[config.mk]
export PLATFORM = asap7
export DESIGN_NAME = irq_trap_sequencer_flat
export DESIGN_NICKNAME = d
export VERILOG_FILES = /design/src/rtl/irq_pkg.sv /design/src/rtl/irq_trap_sequencer_if.sv /design/src/rtl/irq_priority_pick.sv /design/src/rtl/irq_trap_sequencer.sv /design/src/flat_wrapper.sv
export SDC_FILE = /design/constraint.sdc
export NUM_CORES = 1
export LEC_CHECK = 0
export BUFFER_PORTS_ARGS = -buffer_cell BUFx2_ASAP7_75t_R
export CAP_MARGIN = 15
export CORE_ASPECT_RATIO = 1.1
export CORE_UTILIZATION = 44
export CORNER = BC
export DETAILED_ROUTE_END_ITERATION = 6
export GPL_TIMING_DRIVEN = 0
export PLACE_DENSITY = 0.89
export SLEW_MARGIN = 20
export SYNTH_ARGS = -nofsm -noshare
export SYNTH_HDL_FRONTEND = slang
export SYNTH_SLANG_ARGS = --single-unit
[constraint.sdc]
# times in ps, capacitances in fF
create_clock -name clk -period 900 [get_ports clk]
set_input_delay 270 -clock clk [delete_from_list [all_inputs] [get_ports clk]]
set_output_delay 270 -clock clk [all_outputs]
set_load 1 [all_outputs]
[src/rtl/irq_pkg.sv]
// Shared types and constants for the interrupt trap-entry sequencer.
package irq_pkg;

    typedef enum logic [2:0] {
        IDLE,
        WAIT,
        ENTER,
        HANDLER,
        RET
    } trap_state_e;

    localparam logic [1:0] MTVEC_DIRECT   = 2'b00;
    localparam logic [1:0] MTVEC_VECTORED = 2'b01;

    localparam int unsigned CAUSE_BASE_DEFAULT = 16;
    localparam int unsigned NUM_IRQ_DEFAULT    = 4;

    // Index width for a source vector; a single source still needs one bit.
    function automatic int unsigned idx_width(input int unsigned n);
        return (n > 1) ? $clog2(n) : 1;
    endfunction

endpackage

[src/rtl/irq_trap_sequencer_if.sv]
// Bundle of core/CSR-facing signals around the trap sequencer.
interface irq_trap_sequencer_if #(
    parameter int unsigned NUM_IRQ = irq_pkg::NUM_IRQ_DEFAULT
);
    logic [NUM_IRQ-1:0] irq_i;
    logic [NUM_IRQ-1:0] irq_en;
    logic               glob_ie;
    logic [31:0]        mtvec;
    logic [31:0]        mepc_i;
    logic [31:0]        pc_i;
    logic               is_mret;
    logic               pipe_ready;

    logic [NUM_IRQ-1:0] irq_ack;
    logic               trap_pending;
    logic               redirect_valid;
    logic [31:0]        redirect_pc;
    logic               mepc_wr;
    logic [31:0]        mepc_wdata;
    logic               mcause_wr;
    logic [31:0]        mcause_wdata;
    logic               in_handler;

    // Sequencer side
    modport master (
        input  irq_i, irq_en, glob_ie, mtvec, mepc_i, pc_i, is_mret, pipe_ready,
        output irq_ack, trap_pending, redirect_valid, redirect_pc,
               mepc_wr, mepc_wdata, mcause_wr, mcause_wdata, in_handler
    );

    // Core / CSR side
    modport slave (
        output irq_i, irq_en, glob_ie, mtvec, mepc_i, pc_i, is_mret, pipe_ready,
        input  irq_ack, trap_pending, redirect_valid, redirect_pc,
               mepc_wr, mepc_wdata, mcause_wr, mcause_wdata, in_handler
    );
endinterface

[src/rtl/irq_priority_pick.sv]
// Picks one eligible interrupt index. Round-robin from `start` when
// IRQ_ROUND_ROBIN_EN is defined, otherwise fixed lowest-index priority.
module irq_priority_pick
    import irq_pkg::*;
#(
    parameter int unsigned NUM_IRQ = NUM_IRQ_DEFAULT,
    parameter int unsigned IW      = idx_width(NUM_IRQ)
) (
    input  logic [NUM_IRQ-1:0] eligible,
    input  logic [IW-1:0]      start,
    output logic               valid,
    output logic [IW-1:0]      idx
);

`ifdef IRQ_ROUND_ROBIN_EN
    logic [IW-1:0] pos;

    // First eligible index walking upward from start, wrapping at NUM_IRQ
    always_comb begin
        valid = 1'b0;
        idx   = '0;
        pos   = '0;
        for (int unsigned k = 0; k < NUM_IRQ; k++) begin
            pos = IW'((32'(start) + k) % NUM_IRQ);
            if (!valid && eligible[pos]) begin
                valid = 1'b1;
                idx   = pos;
            end
        end
    end
`else
    logic unused_start;
    assign unused_start = ^start;

    always_comb begin
        valid = 1'b0;
        idx   = '0;
        for (int unsigned k = 0; k < NUM_IRQ; k++) begin
            if (!valid && eligible[IW'(k)]) begin
                valid = 1'b1;
                idx   = IW'(k);
            end
        end
    end
`endif

endmodule

[src/rtl/irq_trap_sequencer.sv]
// Interrupt arbiter and trap entry/return sequencer.
// Build option: IRQ_ROUND_ROBIN_EN selects round-robin arbitration.
module irq_trap_sequencer
    import irq_pkg::*;
#(
    parameter int unsigned NUM_IRQ    = NUM_IRQ_DEFAULT,
    parameter int unsigned CAUSE_BASE = CAUSE_BASE_DEFAULT
) (
    input  logic                 clk,
    input  logic                 rst,
    irq_trap_sequencer_if.master bus
);

    localparam int unsigned IW = idx_width(NUM_IRQ);

    trap_state_e        state;
    trap_state_e        state_nxt;
    logic [NUM_IRQ-1:0] irq_q;
    logic [NUM_IRQ-1:0] pending;
    logic [NUM_IRQ-1:0] rising;
    logic [NUM_IRQ-1:0] eligible;
    logic [IW-1:0]      sel;
    logic               sel_load;
    logic [IW-1:0]      start;
    logic               pick_valid;
    logic [IW-1:0]      pick_idx;
    logic [31:0]        vector;
    logic [31:0]        vec_base;

    logic [NUM_IRQ-1:0] ack_c;
    logic               trap_pending_c;
    logic               redirect_valid_c;
    logic [31:0]        redirect_pc_c;
    logic               mepc_wr_c;
    logic [31:0]        mepc_wdata_c;
    logic               mcause_wr_c;
    logic [31:0]        mcause_wdata_c;
    logic               in_handler_c;

    assign rising   = bus.irq_i & ~irq_q;
    assign eligible = pending & bus.irq_en & {NUM_IRQ{bus.glob_ie}};

`ifdef IRQ_ROUND_ROBIN_EN
    logic [IW-1:0] last_granted;

    always_ff @(posedge clk or posedge rst) begin
        if (rst) begin
            last_granted <= IW'(NUM_IRQ - 1);
        end else if (state == ENTER) begin
            last_granted <= sel;
        end
    end

    assign start = (last_granted == IW'(NUM_IRQ - 1)) ? '0 : last_granted + IW'(1);
`else
    assign start = '0;
`endif

    irq_priority_pick #(
        .NUM_IRQ (NUM_IRQ),
        .IW      (IW)
    ) u_pick (
        .eligible (eligible),
        .start    (start),
        .valid    (pick_valid),
        .idx      (pick_idx)
    );

    // Edge detect and pending latch; a fresh edge outranks the ack clear
    always_ff @(posedge clk or posedge rst) begin
        if (rst) begin
            irq_q   <= '0;
            pending <= '0;
        end else begin
            irq_q   <= bus.irq_i;
            pending <= (pending & ~ack_c) | rising;
        end
    end

    always_ff @(posedge clk or posedge rst) begin
        if (rst) begin
            state <= IDLE;
            sel   <= '0;
        end else begin
            state <= state_nxt;
            if (sel_load) begin
                sel <= pick_idx;
            end
        end
    end

    // Trap vector from mtvec; reserved modes fall back to direct
    always_comb begin
        vec_base = {bus.mtvec[31:2], 2'b00};
        case (bus.mtvec[1:0])
            MTVEC_DIRECT:   vector = vec_base;
            MTVEC_VECTORED: vector = vec_base + ((32'(CAUSE_BASE) + 32'(sel)) << 2);
            default:        vector = vec_base;
        endcase
    end

    always_comb begin
        state_nxt        = state;
        sel_load         = 1'b0;
        ack_c            = '0;
        trap_pending_c   = 1'b0;
        redirect_valid_c = 1'b0;
        redirect_pc_c    = '0;
        mepc_wr_c        = 1'b0;
        mepc_wdata_c     = '0;
        mcause_wr_c      = 1'b0;
        mcause_wdata_c   = '0;
        in_handler_c     = 1'b0;

        case (state)
            IDLE: begin
                if (pick_valid) begin
                    state_nxt = WAIT;
                    sel_load  = 1'b1;
                end
            end
            WAIT: begin
                trap_pending_c = 1'b1;
                // Losing eligibility aborts without an ack, source stays pending
                if (!eligible[sel]) begin
                    state_nxt = IDLE;
                end else if (bus.pipe_ready) begin
                    state_nxt = ENTER;
                end
            end
            ENTER: begin
                ack_c            = NUM_IRQ'(1) << sel;
                mepc_wr_c        = 1'b1;
                mepc_wdata_c     = bus.pc_i;
                mcause_wr_c      = 1'b1;
                mcause_wdata_c   = {1'b1, 31'(CAUSE_BASE) + 31'(sel)};
                redirect_valid_c = 1'b1;
                redirect_pc_c    = vector;
                in_handler_c     = 1'b1;
                state_nxt        = HANDLER;
            end
            HANDLER: begin
                in_handler_c = 1'b1;
                if (bus.is_mret) begin
                    state_nxt = RET;
                end
            end
            RET: begin
                redirect_valid_c = 1'b1;
                redirect_pc_c    = bus.mepc_i;
                state_nxt        = IDLE;
            end
            default: state_nxt = IDLE;
        endcase
    end

    assign bus.irq_ack        = ack_c;
    assign bus.trap_pending   = trap_pending_c;
    assign bus.redirect_valid = redirect_valid_c;
    assign bus.redirect_pc    = redirect_pc_c;
    assign bus.mepc_wr        = mepc_wr_c;
    assign bus.mepc_wdata     = mepc_wdata_c;
    assign bus.mcause_wr      = mcause_wr_c;
    assign bus.mcause_wdata   = mcause_wdata_c;
    assign bus.in_handler     = in_handler_c;

endmodule

[src/flat_wrapper.sv]
// flat-port wrapper written by rule: the top's interface ports become plain ports
module irq_trap_sequencer_flat import irq_pkg::*;
#(
    parameter int unsigned NUM_IRQ    = NUM_IRQ_DEFAULT,
    parameter int unsigned CAUSE_BASE = CAUSE_BASE_DEFAULT
)
  (clk, rst, bus_irq_i, bus_irq_en, bus_glob_ie, bus_mtvec, bus_mepc_i, bus_pc_i, bus_is_mret, bus_pipe_ready, bus_irq_ack, bus_trap_pending, bus_redirect_valid, bus_redirect_pc, bus_mepc_wr, bus_mepc_wdata, bus_mcause_wr, bus_mcause_wdata, bus_in_handler);
  irq_trap_sequencer_if #(.NUM_IRQ(NUM_IRQ)) bus_i ();
  input  logic clk;
  input  logic rst;
  input wire logic [$bits(bus_i.irq_i)-1:0] bus_irq_i;
  input wire logic [$bits(bus_i.irq_en)-1:0] bus_irq_en;
  input wire logic [$bits(bus_i.glob_ie)-1:0] bus_glob_ie;
  input wire logic [$bits(bus_i.mtvec)-1:0] bus_mtvec;
  input wire logic [$bits(bus_i.mepc_i)-1:0] bus_mepc_i;
  input wire logic [$bits(bus_i.pc_i)-1:0] bus_pc_i;
  input wire logic [$bits(bus_i.is_mret)-1:0] bus_is_mret;
  input wire logic [$bits(bus_i.pipe_ready)-1:0] bus_pipe_ready;
  output wire logic [$bits(bus_i.irq_ack)-1:0] bus_irq_ack;
  output wire logic [$bits(bus_i.trap_pending)-1:0] bus_trap_pending;
  output wire logic [$bits(bus_i.redirect_valid)-1:0] bus_redirect_valid;
  output wire logic [$bits(bus_i.redirect_pc)-1:0] bus_redirect_pc;
  output wire logic [$bits(bus_i.mepc_wr)-1:0] bus_mepc_wr;
  output wire logic [$bits(bus_i.mepc_wdata)-1:0] bus_mepc_wdata;
  output wire logic [$bits(bus_i.mcause_wr)-1:0] bus_mcause_wr;
  output wire logic [$bits(bus_i.mcause_wdata)-1:0] bus_mcause_wdata;
  output wire logic [$bits(bus_i.in_handler)-1:0] bus_in_handler;
  assign bus_i.irq_i = bus_irq_i;
  assign bus_i.irq_en = bus_irq_en;
  assign bus_i.glob_ie = bus_glob_ie;
  assign bus_i.mtvec = bus_mtvec;
  assign bus_i.mepc_i = bus_mepc_i;
  assign bus_i.pc_i = bus_pc_i;
  assign bus_i.is_mret = bus_is_mret;
  assign bus_i.pipe_ready = bus_pipe_ready;
  assign bus_irq_ack = bus_i.irq_ack;
  assign bus_trap_pending = bus_i.trap_pending;
  assign bus_redirect_valid = bus_i.redirect_valid;
  assign bus_redirect_pc = bus_i.redirect_pc;
  assign bus_mepc_wr = bus_i.mepc_wr;
  assign bus_mepc_wdata = bus_i.mepc_wdata;
  assign bus_mcause_wr = bus_i.mcause_wr;
  assign bus_mcause_wdata = bus_i.mcause_wdata;
  assign bus_in_handler = bus_i.in_handler;
  irq_trap_sequencer #(.NUM_IRQ(NUM_IRQ), .CAUSE_BASE(CAUSE_BASE)) u_core (.clk(clk), .rst(rst), .bus(bus_i));
endmodule
Word-level counts from Yosys, hierarchy flattened
Cells that the tools add are included.
{"block": "word_totals", "reg_bits": 13, "input_bits": 109, "word_cells": 59}
{"block": "classes", "add_sub_neg": 3, "n_lt_le_gt_ge": 1, "eq_ne": 8, "shifts": 1, "muxes": 25, "bitwise": 7, "reduce_logical": 10}
{"op": "$mux 32", "count": 3}
{"op": "$pmux 32 s2", "count": 1}
{"op": "$add 32x32->32", "count": 1}
{"op": "$and 4x4->4", "count": 4}
{"op": "$add 5x2->6 const A", "count": 2}
{"op": "$mux 1", "count": 12}
{"op": "$mux 3", "count": 4}
{"op": "$pmux 3 s4", "count": 1}
{"op": "$not 4->4", "count": 2}
{"op": "$eq 3x2->1 const B", "count": 2}
{"op": "$mux 2", "count": 2}
{"op": "$mux 4", "count": 1}
{"op": "$or 4x4->4", "count": 1}
{"op": "$reduce_or 2->1", "count": 2}
{"op": "$shl 1x2->4 const A", "count": 1}
{"op": "$eq 3x1->1 const B", "count": 1}
{"op": "$eq 3x3->1 const B", "count": 1}
{"op": "$logic_and 1x1->1", "count": 3}
{"op": "$logic_not 1->1", "count": 3}
{"op": "$logic_not 3->1", "count": 1}
{"op": "$lt 2x3->1 const B", "count": 1}
{"op": "$ne 3x3->1 const B", "count": 1}
{"op": "$reduce_and 3->1", "count": 1}
{"op": "$bmux 1 s2", "count": 1}
{"op": "other kinds (3)", "count": 3}

Depth between registers and ports, before layout
Gate-level depths: netlist (run 1).
{"block": "logic_depth", "ltp_word": 14, "depth_mapped": 10, "ltp_nobuf": 9}

Hierarchy
A second synthesis (run 1) with hierarchy kept.
{"block": "hier_totals", "hier_cells": 303, "area_unflattened_um2": 33.971}
{"mod": "irq_trap_sequencer", "n_inst": 1, "cells_each": 297, "area_per_inst_um2": 33.417, "seq_area_each_um2": 4.928}
{"mod": "irq_priority_pick", "n_inst": 1, "cells_each": 6, "area_per_inst_um2": 0.554, "seq_area_each_um2": 0.000}

Least setup slack after synthesis (run 1)
No wires, ideal clock.
{"block": "synth_timing", "path_type": "input to output", "startpoint": "in bus_mtvec[2]", "endpoint": "out bus_redirect_pc[30]", "arrival_time_ps": 435.9, "required_time_ps": 630.0, "slack_ps": 194.1, "path_stages": 8, "path_cell_list": "AND2x2 > FAx1 > INVx1 > AO21x1 > AND4x2 > AND4x2 > XOR2x1 > AO32x2"}
{"block": "synth_via", "elab_chain_cells": 3}
{"item": "start: declaration", "line_no": "flat_wrapper.sv:14", "rtl": "input wire logic [$bits(bus_i.mtvec)-1:0] bus_mtvec;"}
{"item": "$add 32x32->32", "line_no": "irq_trap_sequencer.sv:97", "rtl": "MTVEC_VECTORED: vector = vec_base + ((32'(CAUSE_BASE) + 32'(sel)) << 2);"}
{"item": "$mux 32", "line_no": "irq_trap_sequencer.sv:95", "rtl": "case (bus.mtvec[1:0])"}
{"item": "$pmux 32 s2", "line_no": "irq_trap_sequencer.sv:115", "rtl": "case (state)"}
{"item": "end: declaration", "line_no": "flat_wrapper.sv:22", "rtl": "output wire logic [$bits(bus_i.redirect_pc)-1:0] bus_redirect_pc;"}
Every way passes these cells.

Worst setup path after layout (run 1)
Ends and elaborated chain as after synthesis.

==> results of run 1 <==
## area by class of cell
class                      count  area, µm²  share of cell area, %
inverter                      21      0.919                   1.90
clock buffer                   4      0.292                  0.604
timing repair buffer         184       13.4                   27.8
sequential                    13       4.93                   10.2
tap                           64       1.87                   3.87
multi-input combinational    196       21.6                   44.8
buffer                        45       3.43                   7.10
tie                           41       1.79                   3.72
## power groups by stage
stage / clock network (mW) / logic (mW) / registers, mW
finish: 0.0132 / 0.111 / 0.0324
global route: 0.0141 / 0.116 / 0.0326
CTS: 0.0134 / 0.110 / 0.0322
detailed placement: 0 / 0.110 / 0.0328
global placement: 0 / 0.109 / 0.0327
floorplan: 0 / 0.0747 / 0.0319
## layout by cell type (no fill, tap or decap), drive strengths merged
cell	Yosys	routed
FA	1	1
OR3	7	7
OA22	1	1
OA21	3	3
OAI21	3	3
OR2	3	3
OA211	2	2
AND3	26	26
TIEHI	1	13
TIELO	1	28
BUF	45	233
AND4	11	11
XOR2	21	21
AND2	46	46
DFFASRHQN	13	13
NAND2	9	9
AND5	11	11
NOR2	2	2
AO21	8	8
XNOR2	5	5
AO22	4	4
AOI211	1	1
AO32	31	31
INV	21	21
AOI21	1	1
## layer usage
| metal | vias up | wire (µm) | track usage (%) |
|---|---|---|---|
| M2 | 1782 | 325 | 21.6 |
| M7 | - | 0 | 0 |
| M3 | 366 | 471 | 22.9 |
| M1 | 1382 | - | - |
| M5 | 0 | 89 | 5.32 |
| M4 | 95 | 189 | 7.28 |
| M6 | 0 | 0 | 0 |
## through the flow
stage          setup WS (ps)  util (%)  hold slack (ps)  instances  area, µm²
3_5_place_dp             153      69.9             38.4        564       48.0
2_1_floorplan            194         -             36.9        316       32.7
5_1_grt                  145      70.4             40.3        568       48.3
3_3_place_gp             155      69.9             38.0        564       48.0
6_report                 151      70.4             39.0        568       48.3
4_1_cts                  152      70.4             38.5        568       48.3
## worst min-delay path by stage
stage                       from                end  slack (ps)  cells after the start
6_report       u_core.pending[2]  u_core.pending[2]          39                      1
3_5_place_dp   u_core.pending[2]  u_core.pending[2]          38                      1
3_3_place_gp   u_core.pending[2]  u_core.pending[2]          38                      1
4_1_cts        u_core.pending[2]  u_core.pending[2]          39                      1
5_1_grt        u_core.pending[2]  u_core.pending[2]          40                      1
2_1_floorplan  u_core.pending[1]  u_core.pending[1]          37                      1
## logic make-up after synthesis
group / after synthesis
AOI/OAI and AO/OA: 54
buffers and inverters: 66
adders and majority gates: 1
xor gates and xnor gates: 26
other: 2
DFF: 13
and+or+nand+nor: 115
## state kept, by name, summed over array words and instances, names as in the netlist
signal	count
u_core.irq_q	4
u_core.state	3
u_core.sel	2
u_core.pending	4
==> metrics.txt, run 1 <==
Post-DP HPWL=942 µm; Crit. Startpoint=bus_mtvec[2]; share of layout cells above drive strength 1=between 60% and 70%; worst min-delay path category=flip-flop to flip-flop; largest family of logic cells by synthesized area=simple AND/OR/NAND/NOR gates; status=completed; # hold bufs at CTS=0; Seq pwr share=between 20% and 30%; max-slew violations=0; cts repair resizes=0; grt total ovfl=0; Ant. Diodes=0; vias in the first global route=roughly 3,600; post-synthesis xor/xnor area fraction=between 10% and 20%; #FFs+latches synth=13; post-route setup TNS=0 ps; clock-pin slew on the worst setup and hold paths=18 ps; YS warnings=1; Root Driver=BUFx2; Yosys top cell by area=DFFASRHQNx1; Post-Synthesis Cells=about 280; CP max-delay cell=AND4x2; GPL Wtd Cong=~0.58; site row count=32; Setup violations, final=0; RSZ-0062 raised after global routing=false; maximum vdd ir drop=0.923 mV; register area share after synthesis=between 15 and 20%; CP cell instances=BUFx2, AND2x2, FAx1, INVx1, AO21x1, AND4x2, AND4x2, XOR2x1, AO32x2, BUFx2; r2r setup slk=between 700 and 800 ps; Int Power=about 89 µW; cell with the most instances after synthesis=AND2x2; DRT Pass-1 Iters=2; Hold Fails Final Rpt=0; crit-path max FO=8; drc violations=0; top post-synthesis cells by area=DFFASRHQNx1 (16%), AND2x2 (13%), AO32x1 (11%); largest net degree at the start of global routing=14; Sw Pwr=about 67 µW; crit path DAT=between 400 and 500 ps; Logic pwr share=between 70% and 80%; Avg Vias per Cell=between 6 and 7; CP top delay family=simple AND/OR/NAND/NOR gates; Async SR Flop Fraction=100%; post-route ant nets=0; die height=roughly 11 µm; synthesized cell area=between 30 and 40 µm²; layout net count=615; Adder-Cell Fraction of Synth Area=less than 1%; area grow syn2layout=55.8%; port bufs=184; Net Sw Frac=roughly 43%; fillers=418; CP Depth=10; data required time of the critical path=between 600 and 700 ps; Peak Freq=about 1300 MHz; Die ar.=approximately 110 µm²; crit path time final=between 700 and 800 ps; simple-gate area share of the yosys netlist=35.6%; io pins=between 200 and 250; vias=approximately 3,600; Max Cap Viol=0; htree depth=1; Leak Pwr=around 32 nW; CP bufs+invs=3; CTS Buffer Depth=2; CTS sink count=13; syn avg cell area=about 0.11 µm²; Starting Density=between 40% and 50%; CTS tree=done; die span in x=roughly 10 µm; total track usage=11.6%; first-pass GRT wire length=1.62 mm; crit path to=bus_redirect_pc[30]; top cell type's share of synthesized area=about 16%; starting DRC count in detailed routing=62; WL per Instance=1.89 µm; compound-gate portion of the synthesized area=around a fifth; Crit. End Element=primary output; R2R cell count=7; P per Cell Area=3240 nW/µm²; top cells by count, synth=AND2x2 (45), BUFx2 (43), AO32x1 (30); CTS buffer count=3; CP max stage delay=37 ps; final worst path period share=between 80 and 90%; Pwr Total=around 160 µW; core area=approximately 69 µm²; Worst Skew=approximately 1.6 ps; CP Class=primary input to primary output; Slew Limit Headroom=approximately 73%; Top FF cell, synth=DFFASRHQNx1; R2R Path Start=u_core.sel[0]; Setup Fix Bufs, Post-CTS=0; worst skew pair latency=about 31 ps; worst-margin pin slew=about 85 ps; Unique masters post-synth=31; reg2reg end=u_core.state[1]; wirelength, routed=1.08 mm; type of origin of the critical path=primary input; Clock power frac=between 8 and 9%
Power figures use the tool's default switching activity.
==> run 2: changes to the inputs <==
--- a/config.mk
+++ b/config.mk
@@ -8,11 +8,11 @@
 export BUFFER_PORTS_ARGS = -buffer_cell BUFx2_ASAP7_75t_R
 export CAP_MARGIN = 15
 export CORE_ASPECT_RATIO = 1.1
-export CORE_UTILIZATION = 44
+export CORE_UTILIZATION = 37
 export CORNER = BC
 export DETAILED_ROUTE_END_ITERATION = 6
 export GPL_TIMING_DRIVEN = 0
-export PLACE_DENSITY = 0.89
+export PLACE_DENSITY = 0.8
 export SLEW_MARGIN = 20
 export SYNTH_ARGS = -nofsm -noshare
 export SYNTH_HDL_FRONTEND = slang
==> constraint.sdc (replaced) <==
# times in ps, capacitances in fF
create_clock -name clk -period 680 [get_ports clk]
set_input_delay 204 -clock clk [delete_from_list [all_inputs] [get_ports clk]]
set_output_delay 204 -clock clk [all_outputs]
set_load 1 [all_outputs]
==> run 2 against run 1 <==
Against the previous run: non-clock buffer count did not move; sequential cell count did not move; core utilization fell by 11 points; cell area rose by 0.36%; first-iteration DRC count fell by 53%; largest cell class unchanged; cell count rose by 1.1%; setup slack got worse by 86 ps; sequential power rose by 32%.
==> metrics.txt, run 2 (synthesis results as in run 1) <==
CP Class=primary input to primary output; vias=3,518 (-3.0%); DP Worst Slack=65.5 ps (-88.0 ps); Post-DP HPWL=903 µm (-4.1%); Setup WS post-layout=64.7 ps (-86.3 ps); Endpoint, Worst Hold=u_core.pending[1]; final worst path period share=between 90% and 100%; GPL Wtd Cong=0.578 (-0.35%); Clock power frac=8.5% (about the same); data required time of the critical path=476 ps (-154 ps); Worst Hold Depth=1 (unchanged); Sw Pwr=88.4 µW (+32%); grt total ovfl=0 (unchanged); Net Sw Frac=42.8% (-0.11 points); Logic pwr share=70.7% (-0.2 points); CTS Buffer Depth=2 (unchanged); Seq pwr share=20.7% (about the same); Max Cap Viol=0 (unchanged); Setup violations, final=0 (unchanged); area grow syn2layout=56.3%; commonest cells after routing, fill and taps aside=BUFx2 (231), AND2x2 (45), AO32x1 (30); post-route setup TNS=0 ps (unchanged); CP max-delay cell=AND4x2; RSZ-0062 raised after global routing=false; worst skew pair latency=31 ps (about the same); worst min-delay path category=flip-flop to flip-flop; Die ar.=124 µm² (+15%); cts repair resizes=0 (unchanged); Util after Layout=59.0% (-11 points); port bufs=184 (unchanged); Pwr Total=207 µW (+32%); placed insts=570 (+1.1%); Worst Skew=1.93 ps (+0.302 ps); R2R Path Start=u_core.sel[0]; Crit. End Element=primary output; Ant. Diodes=0 (unchanged); CTS sink count=13 (unchanged); wirelength, routed=1.02 mm (-4.8%); Setup Fix Bufs, Post-CTS=0 (unchanged); reg2reg end=u_core.state[1]; htree depth=1 (unchanged); CTS buffer count=3 (unchanged); CTS tree=done; clock-pin slew on the worst setup and hold paths=18 ps (about the same); Final Non-Filler Cells=574 (+1.1%); Regs by FF count=u_core.irq_q: 4 flops, u_core.pending: 4 flops, u_core.state: 3 flops; maximum vdd ir drop=1.14 mV (+24%); layout net count=615 (unchanged); core area=82.2 µm² (+20%); fillers=474 (+13%); commonest non-fill, non-tap cell in the layout=BUFx2; starting DRC count in detailed routing=29 (-53%); WL per Instance=1.78 µm (-5.8%); type of origin of the critical path=primary input; Slew Limit Headroom=75.0% (+1.6 points); crit path time final=a little over 600 ps; R2R cell count=7 (unchanged); Avg Vias per Cell=6.13 (-4.0%); Root Driver=BUFx2; P per Cell Area=4260 nW/µm² (+32%); Starting Density=37.7% (-7.5 points); Leak Pwr=31.9 nW (unchanged); # hold bufs at CTS=0 (unchanged); CP max stage delay=37 ps (about the same); first-pass GRT wire length=1.58 mm (-2.3%); site row count=35 (+9.4%); r2r setup slk=486 ps (-218 ps); vias in the first global route=3,501 (-3.7%); crit-path max FO=8 (unchanged); io pins=214 (unchanged); largest net degree at the start of global routing=14 (unchanged); post-layout instance area=48.4 µm² (+0.36%); share of layout cells above drive strength 1=63.3% (unchanged); WHS=38.5 ps (-0.509 ps); post-route ant nets=0 (unchanged); status=completed; Hold Fails Final Rpt=0 (unchanged); total track usage=9.61% (-2.0 points); worst-margin pin slew=80.1 ps (-4.97 ps); Peak Freq=around 1600 MHz; hold_sp=u_core.pending[1]; placed instance area=48.1 µm² (+0.36%); die height=11.6 µm (+7.4%); die span in x=10.7 µm (+7.2%); Int Power=118 µW (+32%); drc violations=0 (unchanged); max-slew violations=0 (unchanged); crit path DAT=411 ps (-68 ps); DRT Pass-1 Iters=3 (+1); CP cell instances=BUFx2, AND2x2, FAx1, INVx1, AO21x1, AND4x2, AND4x2, XOR2x1, AO32x2, BUFx2
-- run 2: cell counts in the layout (fill, tap and decap cells not counted) --
No cell type changed its count.
-- run 2: critical path: cells and delay by family --
kind	cells	cell delay [ps]
simple gates	3	82
compound gates	2	51
buf+inv	3	41
fa+ha+maj	1	15
xor+xnor	1	15
-- run 2: cell type report --
class	count	area [µm²]	area share, %
plain buffers	45	3.43	7.07
clock buffers	4	0.292	0.602
inverters	21	0.919	1.90
multi-input cells	196	21.6	44.6
flip-flops and latches	13	4.93	10.2
well taps	70	2.04	4.21
tie cells	41	1.79	3.70
repair buffers	184	13.4	27.7
-- run 2: power by group through the flow --
stage	Sequential, mW	Clock [mW]	Combinational, mW
after detailed placement	0.0433	0	0.145
after global routing	0.0433	0.0190	0.153
after floorplan	0.0423	0	0.0988
after CTS	0.0427	0.0179	0.146
final	0.0428	0.0177	0.146
after global placement	0.0433	0	0.144
-- run 2: worst max-delay path by stage --
stage                 startpoint             endpoint  slack, ps  depth (start not counted)
finish              bus_mtvec[2]  bus_redirect_pc[30]         65                         10
floorplan           bus_mtvec[2]  bus_redirect_pc[30]        106                          8
CTS                 bus_mtvec[2]  bus_redirect_pc[30]         65                         10
detailed placement  bus_mtvec[2]  bus_redirect_pc[30]         65                         10
global placement    bus_mtvec[2]  bus_redirect_pc[30]         67                         10
global route        bus_mtvec[2]  bus_redirect_pc[30]         61                         10
-- run 2: layer usage --
layer | share of wire [%] | global-route usage, % | vias to the layer above | routed length [µm]
M2 | 34 | 19.3 | 1706 | 347
M6 | 0 | 0 | 0 | 0
M1 | - | - | 1381 | -
M4 | 17 | 6.16 | 94 | 171
M7 | 0 | 0 | - | 0
M5 | 8.2 | 4.80 | 2 | 84
M3 | 41 | 17.4 | 335 | 419
